Note: the PDK is modified. The flow below ran on IHP SG13G2 with a modified .lib file, in which the cells' delays, pin capacitances and power were randomly rescaled. The results are therefore not those of the original IHP SG13G2. The other PDK files (.lef, .gds, wire RC) are unchanged.

**src/rtl/cla_pipe_acc.sv**
```systemverilog
// cla_pipe_acc: two-stage pipelined carry-lookahead adder/accumulator.
// S1 registers per-bit p/g and per-group Gm/Pm; S2 resolves group and
// in-group carries and registers sum/cout/ovf. Valid/ready on both sides.
// Optional build macro CLA_PIPE_ACC_SAT_EN saturates the result on overflow.
module cla_pipe_acc #(
  parameter int WIDTH = 16,
  parameter int GRP   = 4
) (
  input  logic             clk,
  input  logic             rst,
  input  logic             in_valid,
  output logic             in_ready,
  input  logic [WIDTH-1:0] a,
  input  logic [WIDTH-1:0] b,
  input  logic             cin,
  input  logic             acc_mode,
  input  logic             acc_clr,
  output logic             out_valid,
  input  logic             out_ready,
  output logic [WIDTH-1:0] sum,
  output logic             cout,
  output logic             ovf
);
  localparam int NG = WIDTH / GRP;

  // S1 state
  logic             s1_valid_q, s1_valid_d;
  logic             s1_acc_q, s1_acc_d;
  logic             s1_cin_q, s1_cin_d;
  logic [WIDTH-1:0] s1_p_q, s1_p_d;
  logic [WIDTH-1:0] s1_g_q, s1_g_d;
  logic [NG-1:0]    s1_gm_q, s1_gm_d;
  logic [NG-1:0]    s1_pm_q, s1_pm_d;

  // S2 / output state and accumulator
  logic             out_valid_q, out_valid_d;
  logic [WIDTH-1:0] sum_q, sum_d;
  logic             cout_q, cout_d;
  logic             ovf_q, ovf_d;
  logic [WIDTH-1:0] acc_q, acc_d;

  // Combinational intermediates
  logic [WIDTH-1:0] op_a, p_n, g_n;
  logic [NG-1:0]    gm_n, pm_n;
  logic [WIDTH-1:0] carries, sum_n;
  logic             carry_c, gg, pp, cout_n, ovf_n;
  logic             s2_load, accept;

  // An acc beat sitting in S1 blocks intake until its sum reaches acc_q.
  assign s2_load  = s1_valid_q && (!out_valid_q || out_ready);
  assign in_ready = !rst && (!s1_valid_q || s2_load) && !(s1_valid_q && s1_acc_q);
  assign accept   = in_valid && in_ready;

  // Operand select plus per-bit and per-group generate/propagate
  always_comb begin
    op_a = a;
    if (acc_mode) op_a = acc_clr ? '0 : acc_q;
    p_n  = op_a ^ b;
    g_n  = op_a & b;
    gm_n = '0;
    pm_n = '1;
    for (int k = 0; k < NG; k++) begin
      for (int j = 0; j < GRP; j++) begin
        gm_n[k] = g_n[k*GRP+j] | (p_n[k*GRP+j] & gm_n[k]);
        pm_n[k] = pm_n[k] & p_n[k*GRP+j];
      end
    end
  end

  // S1 next state: load on accept, empty when S2 drains it
  always_comb begin
    s1_valid_d = s1_valid_q;
    s1_acc_d   = s1_acc_q;
    s1_cin_d   = s1_cin_q;
    s1_p_d     = s1_p_q;
    s1_g_d     = s1_g_q;
    s1_gm_d    = s1_gm_q;
    s1_pm_d    = s1_pm_q;
    if (accept) begin
      s1_valid_d = 1'b1;
      s1_acc_d   = acc_mode;
      s1_cin_d   = cin;
      s1_p_d     = p_n;
      s1_g_d     = g_n;
      s1_gm_d    = gm_n;
      s1_pm_d    = pm_n;
    end else if (s2_load) begin
      s1_valid_d = 1'b0;
    end
  end

  // Group carry chain, in-group lookahead from each group's carry-in
  always_comb begin
    carries = '0;
    carry_c = s1_cin_q;
    gg      = 1'b0;
    pp      = 1'b1;
    for (int k = 0; k < NG; k++) begin
      gg = 1'b0;
      pp = 1'b1;
      for (int j = 0; j < GRP; j++) begin
        carries[k*GRP+j] = gg | (pp & carry_c);
        gg = s1_g_q[k*GRP+j] | (s1_p_q[k*GRP+j] & gg);
        pp = pp & s1_p_q[k*GRP+j];
      end
      carry_c = s1_gm_q[k] | (s1_pm_q[k] & carry_c);
    end
    cout_n = carry_c;
    ovf_n  = carries[WIDTH-1] ^ carry_c;
    sum_n  = s1_p_q ^ carries;
`ifdef CLA_PIPE_ACC_SAT_EN
    // On overflow both operands share a sign, so g[MSB] is that sign.
    if (ovf_n) sum_n = s1_g_q[WIDTH-1] ? {1'b1, {(WIDTH-1){1'b0}}}
                                       : {1'b0, {(WIDTH-1){1'b1}}};
`endif
  end

  // Output register and accumulator next state
  always_comb begin
    out_valid_d = out_valid_q;
    sum_d       = sum_q;
    cout_d      = cout_q;
    ovf_d       = ovf_q;
    acc_d       = acc_q;
    if (s2_load) begin
      out_valid_d = 1'b1;
      sum_d       = sum_n;
      cout_d      = cout_n;
      ovf_d       = ovf_n;
      if (s1_acc_q) acc_d = sum_n;
    end else if (out_ready) begin
      out_valid_d = 1'b0;
    end
  end

  // All pipeline state, cleared asynchronously
  always_ff @(posedge clk or posedge rst) begin
    if (rst) begin
      s1_valid_q  <= 1'b0;
      s1_acc_q    <= 1'b0;
      s1_cin_q    <= 1'b0;
      s1_p_q      <= '0;
      s1_g_q      <= '0;
      s1_gm_q     <= '0;
      s1_pm_q     <= '0;
      out_valid_q <= 1'b0;
      sum_q       <= '0;
      cout_q      <= 1'b0;
      ovf_q       <= 1'b0;
      acc_q       <= '0;
    end else begin
      s1_valid_q  <= s1_valid_d;
      s1_acc_q    <= s1_acc_d;
      s1_cin_q    <= s1_cin_d;
      s1_p_q      <= s1_p_d;
      s1_g_q      <= s1_g_d;
      s1_gm_q     <= s1_gm_d;
      s1_pm_q     <= s1_pm_d;
      out_valid_q <= out_valid_d;
      sum_q       <= sum_d;
      cout_q      <= cout_d;
      ovf_q       <= ovf_d;
      acc_q       <= acc_d;
    end
  end

  assign out_valid = out_valid_q;
  assign sum       = sum_q;
  assign cout      = cout_q;
  assign ovf       = ovf_q;

endmodule

```
**config.mk**
```make
export PLATFORM = ihp-sg13g2
export DESIGN_NAME = cla_pipe_acc
export DESIGN_NICKNAME = d
export VERILOG_FILES = /design/src/rtl/cla_pipe_acc.sv
export SDC_FILE = /design/constraint.sdc
export NUM_CORES = 1
export LEC_CHECK = 0
export ABC_CLOCK_PERIOD_IN_PS = 3150
export BUFFER_PORTS_ARGS = -buffer_cell sg13g2_buf_1
export CORE_MARGIN = 20
export CORE_UTILIZATION = 58
export DETAILED_ROUTE_END_ITERATION = 8
export LIB_FILES = /design/modified/sg13g2_stdcell_typ_1p20V_25C.lib
export PLACE_DENSITY = 0.84
export REMOVE_ABC_BUFFERS = 1
export SYNTH_ARGS = -nofsm -noshare
export SYNTH_HDL_FRONTEND = slang
export SYNTH_SLANG_ARGS = --single-unit
```
**constraint.sdc**
```tcl
create_clock -name clk -period 3.15 [get_ports clk]
set_input_delay 0.63 -clock clk [delete_from_list [all_inputs] [get_ports clk]]
set_output_delay 0.63 -clock clk [all_outputs]
set_load 0.01 [all_outputs]
```
**ihp-sg13g2_excerpts/config.mk**
```make
# Excerpt of ihp-sg13g2/config.mk
# A value set with ?= is a default, which the design's own settings replace.
export DONT_USE_CELLS += \
sg13g2_lgcp_1 \
sg13g2_sighold \
sg13g2_slgcp_1 \
sg13g2_dfrbp_2
export IO_PLACER_V ?= Metal2
export IO_PLACER_H ?= Metal3
export CORE_MARGIN ?= 17.5
export PLACE_DENSITY ?= 0.65
export MIN_ROUTING_LAYER    ?= Metal2
export MAX_ROUTING_LAYER    ?= Metal5
```
**ihp-sg13g2_excerpts/tech.lef**
```lef
# Excerpt of ihp-sg13g2/lef/sg13g2_tech.lef
LAYER Metal1
  TYPE ROUTING ;
  DIRECTION HORIZONTAL ;
  PITCH 0.42 ;
  WIDTH 0.16 ;
END Metal1
LAYER Metal2
  TYPE ROUTING ;
  DIRECTION VERTICAL ;
  PITCH 0.48 ;
  WIDTH 0.20 ;
END Metal2
LAYER Metal3
  TYPE ROUTING ;
  DIRECTION HORIZONTAL ;
  PITCH 0.42 ;
  WIDTH 0.20 ;
END Metal3
LAYER Metal4
  TYPE ROUTING ;
  DIRECTION VERTICAL ;
  PITCH 0.48 ;
  WIDTH 0.20 ;
END Metal4
LAYER Metal5
  TYPE ROUTING ;
  DIRECTION HORIZONTAL ;
  PITCH 0.42 ;
  WIDTH 0.20 ;
END Metal5
# Excerpt of ihp-sg13g2/lef/sg13g2_stdcell.lef
SITE CoreSite
  CLASS CORE ;
  SIZE 0.48 BY 3.78 ;
END CoreSite
```
**ihp-sg13g2_excerpts/setRC.tcl**
```tcl
# Excerpt of ihp-sg13g2/setRC.tcl
# kohm/um and pF/um, for estimates until the routed wires are extracted.
set_layer_rc -layer Metal2 -resistance 2.53519E-03 -capacitance 1.69121E-04
set_layer_rc -layer Metal3 -resistance 1.54329E-03 -capacitance 1.82832E-04
set_layer_rc -layer Metal4 -resistance 6.31424E-04 -capacitance 1.66454E-04
set_layer_rc -layer Metal5 -resistance 6.84051E-04 -capacitance 8.57431E-05
set_wire_rc -signal -resistance 2.07259E-03 -capacitance 1.73072E-04
set_wire_rc -clock -resistance 2.48603E-03 -capacitance 1.44812E-04
```
**ihp-sg13g2_excerpts/modified/cells.lib**
```liberty
/* modified .lib: these are not the original PDK's values */
/* An excerpt, not the whole library; the values are the modified ones that the flow read. Cells:
   for some kinds of gate, the type with the most instances after synthesis (run 1). It also covers
   part of the worst setup path after synthesis (run 1). Delay tables are given for some arcs of
   that path, cut to the rows and columns near its slews and loads. Of an arc's conditions, only
   those that set its delay on the path are kept. Further tables are examples, with their first few
   index points only. Other cells, attributes and tables are omitted. */
/* /design/modified/sg13g2_stdcell_typ_1p20V_25C.lib (modified) */
library (sg13g2_stdcell_typ_1p20V_25C) {
  delay_model : table_lookup;
  capacitive_load_unit (1,pf);
  leakage_power_unit : "1pW";
  time_unit : "1ns";
  voltage_unit : "1V";
  nom_voltage : 1.2;
  power_lut_template (POWER_7x7ds1) {
    variable_1 : input_transition_time;
    variable_2 : total_output_net_capacitance;
  }
  lu_table_template (TIMING_DELAY_7x7ds1) {
    variable_1 : input_net_transition;
    variable_2 : total_output_net_capacitance;
  }
  power_lut_template (passive_POWER_7x1ds1) {
    variable_1 : input_transition_time;
  }
  cell (sg13g2_a21o_1) {
    area : 12.7008;
    pin (X) {
      direction : "output";
      function : "((A1*A2)+B1)";
      max_capacitance : 0.3;
      timing () {
        related_pin : "A1";
        timing_sense : positive_unate;
        timing_type : combinational;
        when : "!B1";
        cell_rise (TIMING_DELAY_7x7ds1) {
          index_1 ("0.0966, 0.174");
          index_2 ("0.001, 0.0234, 0.039");
          values ( \
            "0.197127, 0.316806, 0.391152", \
            "0.240093, 0.36167, 0.436074" \
          );
        }
      }
    }
    pin (A1) {
      direction : "input";
      capacitance : 0.00350568;
    }
    pin (A2) {
      direction : "input";
      capacitance : 0.00362147;
    }
    pin (B1) {
      direction : "input";
      capacitance : 0.0033948;
    }
  }
  cell (sg13g2_a21oi_1) {
    area : 9.072;
    cell_leakage_power : 89.2921;
    pin (Y) {
      direction : "output";
      function : "!((A1*A2)+B1)";
      max_capacitance : 0.3;
    }
    pin (A1) {
      direction : "input";
      capacitance : 0.00388796;
    }
    pin (A2) {
      direction : "input";
      capacitance : 0.00393384;
    }
    pin (B1) {
      direction : "input";
      capacitance : 0.00371299;
    }
  }
  cell (sg13g2_and2_1) {
    area : 9.072;
    pin (X) {
      direction : "output";
      function : "(A*B)";
      max_capacitance : 0.3;
      timing () {
        related_pin : "B";
        timing_sense : positive_unate;
        timing_type : combinational;
        cell_rise (TIMING_DELAY_7x7ds1) {
          index_1 ("0.0186, 0.0966, 0.174");
          index_2 ("0.001, 0.0234, 0.039");
          values ( \
            "0.0977929, 0.192796, 0.25295", \
            "0.140459, 0.236551, 0.296783", \
            "0.169547, 0.267292, 0.327602" \
          );
        }
      }
    }
    pin (A) {
      direction : "input";
      capacitance : 0.00233916;
    }
    pin (B) {
      direction : "input";
      capacitance : 0.00233323;
    }
  }
  cell (sg13g2_and3_1) {
    area : 12.7008;
    cell_leakage_power : 80.6641;
    pin (X) {
      direction : "output";
      function : "(A*B*C)";
      max_capacitance : 0.3;
    }
    pin (A) {
      direction : "input";
      capacitance : 0.00233286;
    }
    pin (B) {
      direction : "input";
      capacitance : 0.00231326;
    }
    pin (C) {
      direction : "input";
      capacitance : 0.00232068;
    }
  }
  cell (sg13g2_buf_1) {
    area : 7.2576;
    cell_leakage_power : 81.6346;
    pin (X) {
      direction : "output";
      function : "A";
      max_capacitance : 0.3;
    }
    pin (A) {
      direction : "input";
      capacitance : 0.00215022;
    }
  }
  cell (sg13g2_buf_4) {
    area : 14.5152;
    pin (X) {
      direction : "output";
      function : "A";
      max_capacitance : 1.2;
      timing () {
        related_pin : "A";
        timing_sense : positive_unate;
        timing_type : combinational;
        cell_rise (TIMING_DELAY_7x7ds1) {
          index_1 ("0.0186, 0.0966");
          index_2 ("0.001, 0.0936");
          values ( \
            "0.0680282, 0.140613", \
            "0.10806, 0.18178" \
          );
        }
      }
    }
    pin (A) {
      direction : "input";
      capacitance : 0.00351704;
    }
  }
  cell (sg13g2_dfrbpq_1) {
    area : 48.9888;
    cell_leakage_power : 229.732;
    pin (Q) {
      direction : "output";
      function : "IQ";
      max_capacitance : 0.3;
      timing () {
        related_pin : "CLK";
        timing_sense : non_unate;
        timing_type : rising_edge;
        cell_rise (TIMING_DELAY_7x7ds1) {
          index_1 ("0.0186, 0.0966, 0.174");
          index_2 ("0.001, 0.0234");
          values ( \
            "0.211021, 0.299101", \
            "0.261742, 0.350598", \
            "0.296395, 0.385088" \
          );
        }
      }
    }
    pin (CLK) {
      direction : "input";
      capacitance : 0.00312974;
      internal_power () {
        rise_power (passive_POWER_7x1ds1) {
          index_1 ("0.0186, 0.0966");
          values ( \
            "0.0123724, 0.0119398" \
          );
        }
      }
    }
    pin (D) {
      direction : "input";
      capacitance : 0.00160417;
    }
    pin (RESET_B) {
      direction : "input";
      capacitance : 0.00574793;
    }
    ff (IQ,IQN) {
      clear : "RESET_B'";
      clocked_on : "CLK";
      next_state : "D";
    }
  }
  cell (sg13g2_inv_1) {
    area : 5.4432;
    cell_leakage_power : 50.4026;
    pin (Y) {
      direction : "output";
      function : "!(A)";
      max_capacitance : 0.3;
      timing () {
        related_pin : "A";
        timing_sense : negative_unate;
        timing_type : combinational;
        cell_rise (TIMING_DELAY_7x7ds1) {
          index_1 ("0.0186, 0.0966");
          index_2 ("0.001, 0.0234, 0.039");
          values ( \
            "0.0265285, 0.109517, 0.165297", \
            "0.0513851, 0.164319, 0.222321" \
          );
        }
      }
    }
    pin (A) {
      direction : "input";
      capacitance : 0.00401443;
    }
  }
  cell (sg13g2_mux2_1) {
    area : 18.144;
    cell_leakage_power : 182.291;
    pin (X) {
      direction : "output";
      function : "(!S*A0)+(S*A1)";
      max_capacitance : 0.3;
      timing () {
        related_pin : "S";
        timing_sense : negative_unate;
        timing_type : combinational;
        when : "(A0 * !A1)";
        cell_fall (TIMING_DELAY_7x7ds1) {
          index_1 ("0.0186, 0.0966");
          index_2 ("0.001, 0.0234");
          values ( \
            "0.212069, 0.313167", \
            "0.263148, 0.364135" \
          );
        }
      }
      internal_power () {
        related_pin : "S";
        rise_power (POWER_7x7ds1) {
          index_1 ("0.0186, 0.0966");
          index_2 ("0.001, 0.0234");
          values ( \
            "0.0104383, 0.010876", \
            "0.0103332, 0.0107487" \
          );
        }
      }
    }
    pin (A0) {
      direction : "input";
      capacitance : 0.00266933;
    }
    pin (A1) {
      direction : "input";
      capacitance : 0.00276923;
    }
    pin (S) {
      direction : "input";
      capacitance : 0.0048483;
    }
  }
  cell (sg13g2_nand2_1) {
    area : 7.2576;
    cell_leakage_power : 34.9356;
    pin (Y) {
      direction : "output";
      function : "!(A*B)";
      max_capacitance : 0.3;
    }
    pin (A) {
      direction : "input";
      capacitance : 0.00409802;
    }
    pin (B) {
      direction : "input";
      capacitance : 0.00422893;
    }
  }
  cell (sg13g2_nand2b_2) {
    area : 14.5152;
    pin (Y) {
      direction : "output";
      function : "!(!A_N*B)";
      max_capacitance : 0.6;
      timing () {
        related_pin : "A_N";
        timing_sense : positive_unate;
        timing_type : combinational;
        cell_rise (TIMING_DELAY_7x7ds1) {
          index_1 ("0.0186, 0.0966, 0.174");
          index_2 ("0.001, 0.0468");
          values ( \
            "0.0916655, 0.183911", \
            "0.144874, 0.237967", \
            "0.180822, 0.275443" \
          );
        }
      }
    }
    pin (A_N) {
      direction : "input";
      capacitance : 0.00312355;
    }
    pin (B) {
      direction : "input";
      capacitance : 0.00797424;
    }
  }
  cell (sg13g2_nor2_1) {
    area : 7.2576;
    cell_leakage_power : 58.8757;
    pin (Y) {
      direction : "output";
      function : "!(A+B)";
      max_capacitance : 0.3;
      timing () {
        related_pin : "A";
        timing_sense : negative_unate;
        timing_type : combinational;
        cell_rise (TIMING_DELAY_7x7ds1) {
          index_1 ("0.0186, 0.0966, 0.174");
          index_2 ("0.001, 0.0234");
          values ( \
            "0.0373336, 0.153896", \
            "0.0583934, 0.181596", \
            "0.0698365, 0.205764" \
          );
        }
      }
    }
    pin (A) {
      direction : "input";
      capacitance : 0.00331434;
    }
    pin (B) {
      direction : "input";
      capacitance : 0.00318178;
    }
  }
  cell (sg13g2_o21ai_1) {
    area : 9.072;
    cell_leakage_power : 87.3816;
    pin (Y) {
      direction : "output";
      function : "!((A1+A2)*B1)";
      max_capacitance : 0.3;
      timing () {
        related_pin : "A1";
        timing_sense : negative_unate;
        timing_type : combinational;
        cell_rise (TIMING_DELAY_7x7ds1) {
          index_1 ("0.0186, 0.0966, 0.174");
          index_2 ("0.001, 0.0234, 0.039");
          values ( \
            "0.070852, 0.237045, 0.350843", \
            "0.101069, 0.271394, 0.385492", \
            "0.120717, 0.300791, 0.415307" \
          );
        }
      }
      internal_power () {
        related_pin : "B1";
        rise_power (POWER_7x7ds1) {
          index_1 ("0.0186, 0.0966, 0.174");
          index_2 ("0.001, 0.0234");
          values ( \
            "0.00146722, 0.00191215", \
            "0.00133435, 0.00170767", \
            "0.00146281, 0.00158234" \
          );
        }
      }
    }
    pin (A1) {
      direction : "input";
      capacitance : 0.00340527;
    }
    pin (A2) {
      direction : "input";
      capacitance : 0.00337401;
    }
    pin (B1) {
      direction : "input";
      capacitance : 0.00324173;
    }
  }
  cell (sg13g2_or3_1) {
    area : 12.7008;
    cell_leakage_power : 102.415;
    pin (X) {
      direction : "output";
      function : "(A+B+C)";
      max_capacitance : 0.3;
      timing () {
        related_pin : "A";
        timing_sense : positive_unate;
        timing_type : combinational;
        cell_fall (TIMING_DELAY_7x7ds1) {
          index_1 ("0.0186, 0.0966");
          index_2 ("0.001, 0.0234, 0.039");
          values ( \
            "0.219392, 0.34305, 0.40554", \
            "0.263955, 0.387869, 0.450948" \
          );
        }
      }
    }
    pin (A) {
      direction : "input";
      capacitance : 0.00277583;
    }
    pin (B) {
      direction : "input";
      capacitance : 0.00270456;
    }
    pin (C) {
      direction : "input";
      capacitance : 0.0025713;
    }
  }
  cell (sg13g2_xnor2_1) {
    area : 14.5152;
    cell_leakage_power : 89.5928;
    pin (Y) {
      direction : "output";
      function : "!(A^B)";
      max_capacitance : 0.3;
      timing () {
        related_pin : "A";
        timing_sense : non_unate;
        timing_type : combinational;
        cell_rise (TIMING_DELAY_7x7ds1) {
          index_1 ("0.0186, 0.0966");
          index_2 ("0.001, 0.0234");
          values ( \
            "0.0609236, 0.208785", \
            "0.0917703, 0.244813" \
          );
        }
      }
    }
    pin (A) {
      direction : "input";
      capacitance : 0.00646506;
    }
    pin (B) {
      direction : "input";
      capacitance : 0.00585156;
    }
  }
}
```
# results with the modified .lib
# After elaboration in Yosys (flattened, before gate mapping)
# Index checks and enable logic that the tools add are counted.
[totals] ff_bits=77 wordCells=128
[op_classes] n_mux=6 n_bitwise=96 reduce_logical=14
[ops] op="$and 1x1->1" n=56
[ops] op="$or 1x1->1" n=36
[ops] op="$mux 16" n=2
[ops] op="$xor 16x16->16" n=2
[ops] op="$and 16x16->16" n=1
[ops] op="$logic_and 1x1->1" n=5
[ops] op="$logic_not 1->1" n=4
[ops] op="$mux 1" n=4
[ops] op="$reduce_bool 2->1" n=2
[ops] op="$logic_or 1x1->1" n=2
[ops] op="$reduce_and 2->1" n=1
[ops] op="$xor 1x1->1" n=1

# Logic depth before layout (Yosys ltp)
# Gate-level depths: netlist (run 1).
[logic_depth] ltp_word=9 mapped_depth=9 ltp_nobuf=5

# Worst setup path before layout (run 1)
# No wires, ideal clock.
[synth_timing] path_type="input -> register" start="input port out_ready" end="register s1_gm_q[3]" path_slack_ns=1.179 setup_time_ns=0.174 n_path_buf=2 t_arrival_ns=1.798 stages=7 path_cell_list="nand2b_2 a21o_1 buf_4 and2_1 buf_8 mux2_1 or3_1"
[synth_between] elab_chain_cells=6
[synth_rtl] element="start: declaration" line_no="19" text="input logic out_ready,"
[synth_rtl] element="$logic_or 1x1->1" line_no="50" text="assign s2_load = s1_valid_q && (!out_valid_q || out_ready);"
[synth_rtl] element="$logic_and 1x1->1" line_no="50"
[synth_rtl] element="$logic_or 1x1->1" line_no="51" text="assign in_ready = !rst && (!s1_valid_q || s2_load) && !(s1_valid_q && s1_acc_q);"
[synth_rtl] element="$logic_and 1x1->1 (2 in a row)" line_no="51"
[synth_rtl] element="net in_ready" line_no="12" text="output logic in_ready,"
[synth_rtl] element="$logic_and 1x1->1" line_no="52" text="assign accept = in_valid && in_ready;"
[synth_rtl] element="end signal: assignment" line_no="157" text="s1_gm_q <= s1_gm_d;"
[synth_rtl] element="end: declaration" line_no="32" text="logic [NG-1:0] s1_gm_q, s1_gm_d;"
# The timed path passes the listed nets, and every way through them passes these cells.
# A chain may end at the register's enable or synchronous reset.

# Worst setup path in the final report (run 1)
[layout_timing] start="input port out_ready" end="register s1_p_q[4]"
[layout_between] elab_chain_cells=6
[layout_rtl] element="$logic_or 1x1->1" line_no="50"
[layout_rtl] element="$logic_and 1x1->1" line_no="50"
[layout_rtl] element="$logic_or 1x1->1" line_no="51"
[layout_rtl] element="$logic_and 1x1->1 (2 in a row)" line_no="51"
[layout_rtl] element="$logic_and 1x1->1" line_no="52"
[layout_rtl] element="end signal: assignment" line_no="155" text="s1_p_q <= s1_p_d;"
[layout_rtl] element="end: declaration" line_no="30" text="logic [WIDTH-1:0] s1_p_q, s1_p_d;"
# Every way passes these cells.

# Use of the excerpt's cells after synthesis (run 1)
[synth_cells_by_type] cell_type="dfrbpq_1" n=74 total_area_um2=3625.2
[synth_cells_by_type] cell_type="o21ai_1" n=62 total_area_um2=562.5
[synth_cells_by_type] cell_type="nand2_1" n=49 total_area_um2=355.6
[synth_cells_by_type] cell_type="mux2_1" n=29 total_area_um2=526.2
[synth_cells_by_type] cell_type="inv_1" n=24 total_area_um2=130.6
[synth_cells_by_type] cell_type="xnor2_1" n=19 total_area_um2=275.8
[synth_cells_by_type] cell_type="a21oi_1" n=19 total_area_um2=172.4
[synth_cells_by_type] cell_type="buf_1" n=18 total_area_um2=130.6
[synth_cells_by_type] cell_type="nor2_1" n=17 total_area_um2=123.4
[synth_cells_by_type] cell_type="a21o_1" n=9 total_area_um2=114.3
[synth_cells_by_type] cell_type="and3_1" n=6 total_area_um2=76.2
[synth_cells_by_type] cell_type="and2_1" n=6 total_area_um2=54.4
[synth_cells_by_type] cell_type="buf_4" n=4 total_area_um2=58.1
[synth_cells_by_type] cell_type="or3_1" n=4 total_area_um2=50.8
[synth_cells_by_type] cell_type="nand2b_2" n=1 total_area_um2=14.5
[synth_cells_by_type] cell_type="types not in the excerpt (14)" n=89 total_area_um2=957.8
[synth_cells_by_type] cell_type="all cells" n=430 total_area_um2=7228.3

# Cell delays on the worst setup path before layout (run 1)
# No wires, ideal clock.
[synth_path_start] path_type="input -> register" input_arrival_ns=0.6300
[synth_arcs] cell_type="nand2b_2" pins="A_N -> Y" edges="rise -> rise" input_slew_ns=0.0000 fanout=8 load_cap_pF=0.0314 cell_delay_ns=0.1402 t_out_ns=0.7702
[synth_arcs] cell_type="a21o_1" pins="A1 -> X" edges="rise -> rise" input_slew_ns=0.1107 fanout=1 load_cap_pF=0.0037 cell_delay_ns=0.2192 t_out_ns=0.9894
[synth_arcs] cell_type="buf_4" pins="A -> X" edges="rise -> rise" input_slew_ns=0.0557 fanout=5 load_cap_pF=0.0256 cell_delay_ns=0.1065 t_out_ns=1.0959
[synth_arcs] cell_type="and2_1" pins="B -> X" edges="rise -> rise" input_slew_ns=0.0421 fanout=1 load_cap_pF=0.0083 cell_delay_ns=0.1416 t_out_ns=1.2375
[synth_arcs] cell_type="buf_8" pins="A -> X" edges="rise -> rise" input_slew_ns=0.0652 fanout=9 load_cap_pF=0.0340 cell_delay_ns=0.0878 t_out_ns=1.3253
[synth_arcs] cell_type="mux2_1" pins="S -> X" edges="rise -> fall" input_slew_ns=0.0310 fanout=1 load_cap_pF=0.0028 cell_delay_ns=0.2282 t_out_ns=1.5535
[synth_arcs] cell_type="or3_1" pins="A -> X" edges="fall -> fall" input_slew_ns=0.0562 fanout=1 load_cap_pF=0.0016 cell_delay_ns=0.2443 t_out_ns=1.7978
[synth_capture] t_arrival_ns=1.7978 t_required_ns=2.9763 path_slack_ns=1.1786

# results with the modified .lib
==> metrics.md, run 1 <==
| Metric | Value |
|---|---|
| First-pass GRT wire length | `21600 µm` |
| GR Util Metal4 | `0.0790%` |
| Final setup viols | `0` |
| Worst EP required | `3.29 ns` |
| XOR/XNOR Fraction of Synth Area | `5.02%` |
| Antenna Cells | `0` |
| Metal2 Routed Length | `7250 µm` |
| CTS-repair resized insts | `0` |
| Detailed Place HPWL | `11000 µm` |
| Busiest grt layer | `Metal2` |
| Seq/Total Area, Yosys | `50.2%` |
| Final GP Congestion | `0.522` |
| Worst skew pair latency | `0.32 ns` |
| Slew Viols, Final | `0` |
| Synth unique cells | `29` |
| Final net count | `551` |
| Place WS | `0.663 ns` |
| # clock sinks | `74` |
| Logic gate share of total power | `21.5%` |
| Final Total Pwr | `0.00359 W` |
| RSZ-0062 raised after global routing | `no` |
| Die X | `152 µm` |
| DRC Markers | `0` |
| Sequential share of power | `59.2%` |
| Setup crit start kind | `input pin` |
| Metal3 WL | `5890 µm` |
| Syn_area_per_cell | `16.8 µm²` |
| # IOs | `59` |
| Critical path class | `in -> reg` |
| Largest net degree at the start of global routing | `17` |
| Die span in y | `152 µm` |
| Status | `finished with violations` |
| Clk slew on worst S/H paths | `0.03 ns` |
| Final core utilization | `68.7%` |
| Remaining Overflow, GRT | `0` |
| F_max | `456 MHz` |
| Violated checks | `max-fanout violations` |
| CTS H-tree depth | `4` |
| Full die area | `23000 µm²` |
| Drt total wl | `13700 µm` |
| Metal2 Usage GRT | `21.5%` |
| Clk_skew | `0.00609 ns` |
| P_leak | `193 nW` |
| Post-Syn Instances | `430` |
| Slew margin rel. | `84.8%` |
| Switching Share | `23.2%` |
| Metal4 wire len | `502 µm` |
| Pins over their fanout limit | `1` |
| Gr usage total | `8.28%` |
| Input/output buffers | `58` |
| Arrival @ worst endpoint | `2.33 ns` |
| Clock Tree Root | `buf_4` |
| Most frequent cells in the layout | `buf_1 (93), dfrbpq_1 (74), o21ai_1 (62), nand2_1 (49), mux2_1 (29)` |
| CP max FO | `8` |
| Initial DRC Count | `190` |
| Fraction of the mapped netlist area in compound gates | `13.3%` |
| Setup bufs post-CTS | `0` |
| Post-Synthesis Cell Area | `7230 µm²` |
| P_sw | `0.000835 W` |
| Synthesis Warnings | `1` |
| Final Hold Viols | `0` |
| Worst hold path type | `reg -> reg` |
| CTS tree | `built` |
| Antenna violations before repair | `0` |
| Commonest non-fill, non-tap cell in the layout | `buf_1` |
| Routed len/inst | `26.5 µm` |
| Share of cells above drive strength 1 | `4.65%` |
| Metal3 Use GR | `12.6%` |
| Largest family of logic cells by synthesized area | `simple AND/OR/NAND/NOR gates` |
| Antenna viol nets, final | `0` |
| Maximum vdd drop | `4.01 mV` |
| Fin crit share | `69.6%` |
| Clock Tree Buf Depth | `2` |
| Hold slack final | `0.389 ns` |
| Core Rows | `28` |
| Clk network pwr share | `19.3%` |
| Simple-Gate Fraction of Synth Area | `18.5%` |
| Core ar. | `11800 µm²` |
| Initial Util | `61.3%` |
| Hold_buf cts | `0` |
| TritonRoute pass-1 iters | `4` |
| Num CTS Buffers | `17` |
| Vias in the first global route | `3330` |
| Well tap count | `0` |
| Via-per-instance ratio | `6.37` |
| Post-synthesis mux area share | `7.28%` |
| Setup ws final | `0.958 ns` |
| Vias | `3289` |
| Seq cells post-synth | `74` |
| Final Critical Period | `2.19 ns` |
| Pwr/cell area | `444 nW/µm²` |
| Area Overhead vs Synth | `11.9%` |
| R2r setup slk | `1.09 ns` |
| MaxCap Viol Count | `0` |
| Pint | `0.00276 W` |
| Setup crit end kind | `register` |
| Worst slew pin tran | `0.381 ns` |
==> logic make-up after synthesis <==
kind of cell           count (synthesis)
buffers and inverters                 54
AO/OA/AOI/OAI                         99
AND/OR/NAND/NOR                      149
XOR/XNOR                              25
flip-flops                            74
multiplexers                          29
==> per-stage QoR <==
stage          area, µm²  setup TNS, ns  instances
6_report            8090              0        516
5_1_grt             8090              0        516
4_1_cts             8090              0        516
3_5_place_dp        7610              0        493
3_3_place_gp        7610              0        493
2_1_floorplan       6940        -0.0845        400
==> routing by layer <==
metal / vias up / share of wire [%]
Metal5: - / 0.095
Metal4: 2 / 3.7
Metal3: 92 / 43
Metal2: 1501 / 53
Metal1: 1694 / -
==> worst paths after layout <==
kind / start / to / cells after the start
min in group asynchronous: rst / s1_pm_q[3] / 3
worst max register to register: out_valid / s1_p_q[4] / 9
worst max-delay path: out_ready / s1_p_q[4] / 10
max in group asynchronous: rst / acc_q[2] / 5
worst min register to register: sum[9] / sum[9] / 2
worst min-delay path: sum[9] / sum[9] / 2
==> power groups by stage <==
stage / clock network [W] / registers, W / logic (W)
global placement: 0 / 0.00213 / 0.000749
detailed placement: 0 / 0.00214 / 0.000774
CTS: 0.000706 / 0.00213 / 0.000779
global route: 0.000744 / 0.00216 / 0.000852
floorplan: 0 / 0.00212 / 0.000550
finish: 0.000694 / 0.00213 / 0.000773
==> synthesized netlist by cell type <==
cell,n,area (µm²)
a21o_1,9,114
a21oi_1,19,172
a221oi_1,3,43.5
a22oi_1,6,65.1
and2_1,6,54.4
and3_1,6,76.2
buf_1,18,131
buf_2,6,54.4
buf_4,4,58.1
buf_8,2,47.2
dfrbpq_1,74,3630
inv_1,24,131
mux2_1,29,526
nand2_1,49,356
nand2b_1,12,109
nand2b_2,1,14.5
nand3_1,12,109
nand3b_1,9,114
nand4_1,3,32.7
nor2_1,17,123
nor2b_1,12,109
nor3_1,6,54.4
nor4_1,7,76.2
o21ai_1,62,562
or2_1,3,27.2
or3_1,4,50.8
or4_1,2,29.0
xnor2_1,19,276
xor2_1,6,87.1
==> critical path: stages <==
cell	delay, ns
buf_1	0.05
nand2b_2	0.24
a21o_1	0.37
nand2_1	0.12
buf_1	0.18
buf_1	0.17
buf_1	0.19
buf_1	0.20
nand2_1	0.13
o21ai_1	0.06
==> state kept, by name, indices dropped and copies added (netlist names) <==
register	count
s1_gm_q	4
s1_g_q	12
sum	16
s1_acc_q	1
s1_p_q	16
cout	1
s1_pm_q	4
s1_cin_q	1
s1_valid_q	1
out_valid	1
acc_q	16
ovf	1
==> area by class of cell <==
cell class	count	area, µm²
Fill cell	560	3690
Sequential cell	74	3630
Multi-Input combinational cell	302	3180
Timing Repair Buffer	93	675
Clock buffer	23	479
Inverter	24	131
Power figures use the tool's default switching activity.
==> run 2, diff against run 1 <==
ABC_CLOCK_PERIOD_IN_PS = 1900   (was 3150)
CORE_UTILIZATION = 52   (was 58)
PLACE_DENSITY = 0.8   (was 0.84)
clock period = 1.9 ns   (was 3.15 ns; I/O delays follow)
# results with the modified .lib
==> metrics.md, run 2 (synthesis results as in run 1) <==
| Metric | Value |
|---|---|
| Status | `finished with violations` |
| Violated checks | `max-fanout violations` |
| Critical path class | `reg -> reg` |
| Metal4 wire len | `830 µm (+65%)` |
| Initial DRC Count | `239 (+26%)` |
| Worst slew pin tran | `0.334 ns (-0.0470 ns)` |
| Vias | `3391 (+3.1%)` |
| Via-per-instance ratio | `6.31 (-0.93%)` |
| Placed Cells | `514 (+4.3%)` |
| Final net count | `572 (+3.8%)` |
| Vias in the first global route | `3466 (+4.1%)` |
| Switching Share | `23.3% (+0.13 points)` |
| Drt total wl | `14200 µm (+3.7%)` |
| Final GP Congestion | `0.487 (-6.8%)` |
| Antenna viol nets, final | `0 (unchanged)` |
| Pins over their fanout limit | `1 (unchanged)` |
| # IOs | `59 (unchanged)` |
| Logic gate share of total power | `22.0% (+0.5 points)` |
| Worst Setup SP | `s1_acc_q` |
| RR Startpoint | `s1_acc_q` |
| Slew Viols, Final | `0 (unchanged)` |
| Clock Tree Buf Depth | `2 (unchanged)` |
| Setup bufs post-CTS | `0 (unchanged)` |
| TritonRoute pass-1 iters | `4 (unchanged)` |
| Worst skew pair latency | `0.32 ns (about the same)` |
| Gr usage total | `8.06% (-0.22 points)` |
| Slew margin rel. | `86.7% (+1.9 points)` |
| Core Rows | `30 (+7.1%)` |
| Place WS | `-0.0489 ns (-0.711 ns)` |
| Routed len/inst | `26.4 µm (-0.40%)` |
| Final Critical Period | `1.67 ns` |
| Clk_skew | `0.00491 ns (-0.00117 ns)` |
| Sequential share of power | `58.9% (-0.3 points)` |
| Antenna Cells | `0 (unchanged)` |
| MaxCap Viol Count | `0 (unchanged)` |
| Initial Util | `54.2% (-7.1 points)` |
| Remaining Overflow, GRT | `0 (unchanged)` |
| Setup ws final | `0.228 ns (-0.730 ns)` |
| First-pass GRT wire length | `22200 µm (+2.6%)` |
| Final Total Pwr | `0.00599 W (+67%)` |
| Num CTS Buffers | `17 (unchanged)` |
| Metal3 WL | `5970 µm (+1.3%)` |
| Post-route insts no fill | `537 (+4.1%)` |
| Largest net degree at the start of global routing | `17 (unchanged)` |
| Setup crit start kind | `register` |
| CTS tree | `built` |
| Most frequent cells in the layout | `buf_1 (109), dfrbpq_1 (74), o21ai_1 (62), nand2_1 (49), mux2_1 (29)` |
| Pwr/cell area | `725 nW/µm² (+63%)` |
| Arrival @ worst endpoint | `1.80 ns (-0.53 ns)` |
| Clk slew on worst S/H paths | `0.03 ns (about the same)` |
| Clk network pwr share | `19.2% (about the same)` |
| Metal2 Routed Length | `7360 µm (+1.5%)` |
| Detailed Place HPWL | `11400 µm (+4.2%)` |
| CTS-repair resized insts | `0 (unchanged)` |
| Die X | `158 µm (+4.1%)` |
| Antenna violations before repair | `0 (unchanged)` |
| CTS H-tree depth | `4 (unchanged)` |
| Commonest non-fill, non-tap cell in the layout | `buf_1` |
| Clock Tree Root | `buf_4` |
| Die span in y | `158 µm (+4.1%)` |
| Max layer used | `Metal4` |
| RSZ-0062 raised after global routing | `no` |
| P_sw | `0.00140 W (+68%)` |
| CP max FO | `8 (unchanged)` |
| Final Hold Viols | `0 (unchanged)` |
| DRC Markers | `0 (unchanged)` |
| Final setup viols | `0 (unchanged)` |
| Pint | `0.00459 W (+66%)` |
| Full die area | `24900 µm² (+8.4%)` |
| Fin crit share | `88.0%` |
| Share of cells above drive strength 1 | `5.40% (+0.75 points)` |
| Core ar. | `13300 µm² (+13%)` |
| # clock sinks | `74 (unchanged)` |
| Input/output buffers | `58 (unchanged)` |
| Well tap count | `0 (unchanged)` |
| Worst EP required | `2.03 ns (-1.26 ns)` |
| Area Overhead vs Synth | `14.2%` |
| Worst hold path type | `in -> reg` |
| Fin Setup TNS | `0 ns (unchanged)` |
| P_leak | `255 nW (+32%)` |
| F_max | `598 MHz` |
| Min-delay src | `b[9]` |
| Setup crit end kind | `register` |
| Maximum vdd drop | `8.60 mV (+110%)` |
| Hold_buf cts | `0 (unchanged)` |
## run 2: changes by cell type in the layout (fill, tap and decap cells not counted)
cell	before	now
buf_2	0	5
buf_1	93	109
## run 2: per-layer routing
metal	vias to the layer above	global-route usage, %
Metal1	1738	-
Metal2	1530	21.0
Metal3	123	12.1
Metal4	0	0.186
Metal5	-	0
## run 2: per-stage QoR
stage                     utilization, %  hold WS, ns  cell area (µm²)
final                               61.9        0.287             8250
after global routing                61.9        0.279             8250
after CTS                           61.9        0.272             8250
after detailed placement            58.3        0.376             7770
after global placement              58.3        0.371             7770
after floorplan                        -        0.359             6940
## run 2: path summary, 6_finish.rpt
path,to,slack (ns),depth (start not counted)
setup / recovery,s1_p_q[0],0.23,7
hold / removal,s1_g_q[9],0.29,3
setup reg to reg,s1_p_q[0],0.23,7
hold reg to reg,ovf,0.38,2
max in group asynchronous,acc_q[10],0.99,4
min in group asynchronous,acc_q[8],0.60,3
## run 2: power groups by stage
stage | Clock [W] | Combinational, W | Sequential, W
after global placement | 0 | 0.00127 | 0.00353
after CTS | 0.00117 | 0.00132 | 0.00353
after detailed placement | 0 | 0.00131 | 0.00355
after global routing | 0.00123 | 0.00145 | 0.00357
after floorplan | 0 | 0.000912 | 0.00352
final | 0.00115 | 0.00131 | 0.00352
## run 2: area by class of cell
class / instances / area, µm²
multi-input cells: 302 / 3180
flip-flops and latches: 74 / 3630
inverters: 24 / 131
repair buffers: 114 / 836
fillers: 702 / 5080
clock buffers: 23 / 479
## run 2: critical path, stage by stage (launching register included)
cell and delay, ns:
dfrbpq_1 0.28, nor2_1 0.08, a21o_1 0.33, nand2_1 0.21, buf_1 0.18, buf_1 0.18
buf_1 0.11, o21ai_1 0.11
==> run 3, diff against run 2 <==
CELL_PAD_IN_SITES_DETAIL_PLACEMENT = 1   (was default)
CELL_PAD_IN_SITES_GLOBAL_PLACEMENT = 2   (was default)
CORE_UTILIZATION = 35   (was 52)
# results with the modified .lib
==> metrics.md, run 3 (synthesis results as in run 1) <==
| Metric | Value |
|---|---|
| Sequential share of power | `52.4% (-6.5 points)` |
| Violated checks | `max-fanout violations` |
| Setup ws final | `0.179 ns (-0.0484 ns)` |
| Antenna violations before repair | `0 (unchanged)` |
| P_sw | `0.00153 W (+9.2%)` |
| Final Critical Period | `1.72 ns (+0.0484 ns)` |
| Setup crit start kind | `input pin` |
| Pint | `0.00520 W (+13%)` |
| Maximum vdd drop | `19.9 mV (+130%)` |
| Arrival @ worst endpoint | `1.83 ns (+0.03 ns)` |
| Place WS | `-0.0518 ns (-0.00293 ns)` |
| Pins over their fanout limit | `1 (unchanged)` |
| Fin Setup TNS | `0 ns (unchanged)` |
| Antenna viol nets, final | `0 (unchanged)` |
| Commonest non-fill, non-tap cell in the layout | `buf_1` |
| Remaining Overflow, GRT | `0 (unchanged)` |
| Logic gate share of total power | `19.9% (-2.1 points)` |
| Vias in the first global route | `3694 (+6.6%)` |
| FF-to-FF End | `s1_p_q[0]` |
| Final GP Congestion | `0.491 (+1.0%)` |
| Detailed Place HPWL | `13000 µm (+13%)` |
| Initial Util | `36.0% (-18 points)` |
| First-pass GRT wire length | `25400 µm (+15%)` |
| Routed len/inst | `29.6 µm (+12%)` |
| Drt total wl | `16200 µm (+14%)` |
| Well tap count | `0 (unchanged)` |
| Pwr/cell area | `774 nW/µm² (+6.6%)` |
| DRC Markers | `0 (unchanged)` |
| CTS H-tree depth | `4 (unchanged)` |
| Clk_skew | `0.00640 ns (+0.00148 ns)` |
| Worst hold path type | `in -> reg` |
| Final net count | `582 (+1.7%)` |
| Fin crit share | `90.6% (+2.5 points)` |
| Switching Share | `22.7% (-0.67 points)` |
| CP max FO | `8 (unchanged)` |
| Worst slew pin tran | `0.333 ns (-0.00136 ns)` |
| Clock Tree Buf Depth | `2 (unchanged)` |
| Largest net degree at the start of global routing | `17 (unchanged)` |
| CTS-repair resized insts | `0 (unchanged)` |
| # IOs | `59 (unchanged)` |
| Clock Tree Root | `buf_8` |
| RR Startpoint | `s1_valid_q` |
| Hold_buf cts | `0 (unchanged)` |
| Num CTS Buffers | `17 (unchanged)` |
| P_leak | `518 nW (+100%)` |
| Worst skew pair latency | `0.28 ns (-0.04 ns)` |
| Critical path class | `in -> reg` |
| Gr usage total | `6.79% (-1.3 points)` |
| Final setup viols | `0 (unchanged)` |
| Core ar. | `20100 µm² (+51%)` |
| Hold worst-path end | `s1_g_q[9]` |
| Worst EP required | `2.01 ns (-0.02 ns)` |
| Hold path depth | `3 (unchanged)` |
| Core Rows | `37 (+23%)` |
| Via-per-instance ratio | `6.20 (-1.7%)` |
| Most frequent cells in the layout | `buf_1 (119), dfrbpq_1 (74), o21ai_1 (62), nand2_1 (49), mux2_1 (29)` |
| Vias | `3394 (+0.088%)` |
| Full die area | `33700 µm² (+35%)` |
| Die span in y | `184 µm (+16%)` |
| Setup bufs post-CTS | `0 (unchanged)` |
| RSZ-0062 raised after global routing | `no` |
| R2r setup slk | `0.26 ns (+0.03 ns)` |
| Antenna Cells | `0 (unchanged)` |
| Die X | `184 µm (+16%)` |
| TritonRoute pass-1 iters | `4 (unchanged)` |
| Min-delay src | `b[9]` |
| Slew Viols, Final | `0 (unchanged)` |
| Clk slew on worst S/H paths | `0.03 ns (about the same)` |
| CTS tree | `built` |
| Clk network pwr share | `27.7% (+8.5 points)` |
| Status | `finished with violations` |
| Share of cells above drive strength 1 | `5.30% (-0.099 points)` |
| Slew margin rel. | `86.7% (about the same)` |
| # clock sinks | `74 (unchanged)` |
| Reg2Reg Depth | `7 (unchanged)` |
| Input/output buffers | `58 (unchanged)` |
| Area Overhead vs Synth | `20.3%` |
| F_max | `581 MHz (-2.8%)` |
| Initial DRC Count | `160 (-33%)` |
| MaxCap Viol Count | `0 (unchanged)` |
| Setup crit end kind | `register` |
| Final Hold Viols | `0 (unchanged)` |
-- run 3: cell count changes in the layout (fill, tap and decap cells not counted) --
cell,delta
buf_4,-1
buf_2,-1
buf_8,-14
buf_1,+10
buf_16,+16
-- run 3: worst max-delay path by stage --
stage | start | to | slack [ns]
after global placement | acc_mode | s1_gm_q[0] | 0.02
final | acc_mode | s1_pm_q[1] | 0.18
after floorplan | out_ready | s1_pm_q[0] | -1.08
after detailed placement | acc_mode | s1_gm_q[1] | -0.05
after global routing | acc_mode | s1_gm_q[2] | 0.07
after CTS | acc_mode | s1_pm_q[1] | 0.20
-- run 3: layer usage --
metal   wire length [µm]  global-route usage, %
Metal5                 0                      0
Metal4               239                 0.0672
Metal2              8900                   17.2
Metal3              7030                   10.7
-- run 3: area by class of cell --
type                       instances  area [µm²]
inverter                          24         131
sequential                        74        3630
fill                            1404       11400
clock buffer                      23         836
multi-input combinational        302        3180
timing repair buffer             124         924
-- run 3: stage by stage --
stage          util [%]  instance area [µm²]  total power [W]  hold WS [ns]  cells
3_5_place_dp       39.2                 7860          0.00490         0.376    524
5_1_grt            43.3                 8700          0.00703         0.359    547
2_1_floorplan         -                 6940          0.00443         0.359    400
3_3_place_gp       39.2                 7860          0.00486         0.371    524
4_1_cts            43.3                 8700          0.00679         0.323    547
6_report           43.3                 8700          0.00673         0.349    547
-- run 3: power by group through the flow --
stage | Combinational [W] | Clock, W | Sequential, W
5_1_grt | 0.00150 | 0.00195 | 0.00358
3_3_place_gp | 0.00132 | 0 | 0.00354
4_1_cts | 0.00136 | 0.00189 | 0.00354
2_1_floorplan | 0.000912 | 0 | 0.00352
6_report | 0.00134 | 0.00187 | 0.00353
3_5_place_dp | 0.00135 | 0 | 0.00355
-- run 3: critical path, stage by stage --
cell and delay, ns:
buf_1 0.16, buf_1 0.22, nand2b_1 0.18, a21o_1 0.23
buf_1 0.13, nand2_1 0.13, nor4_1 0.19, mux2_1 0.20
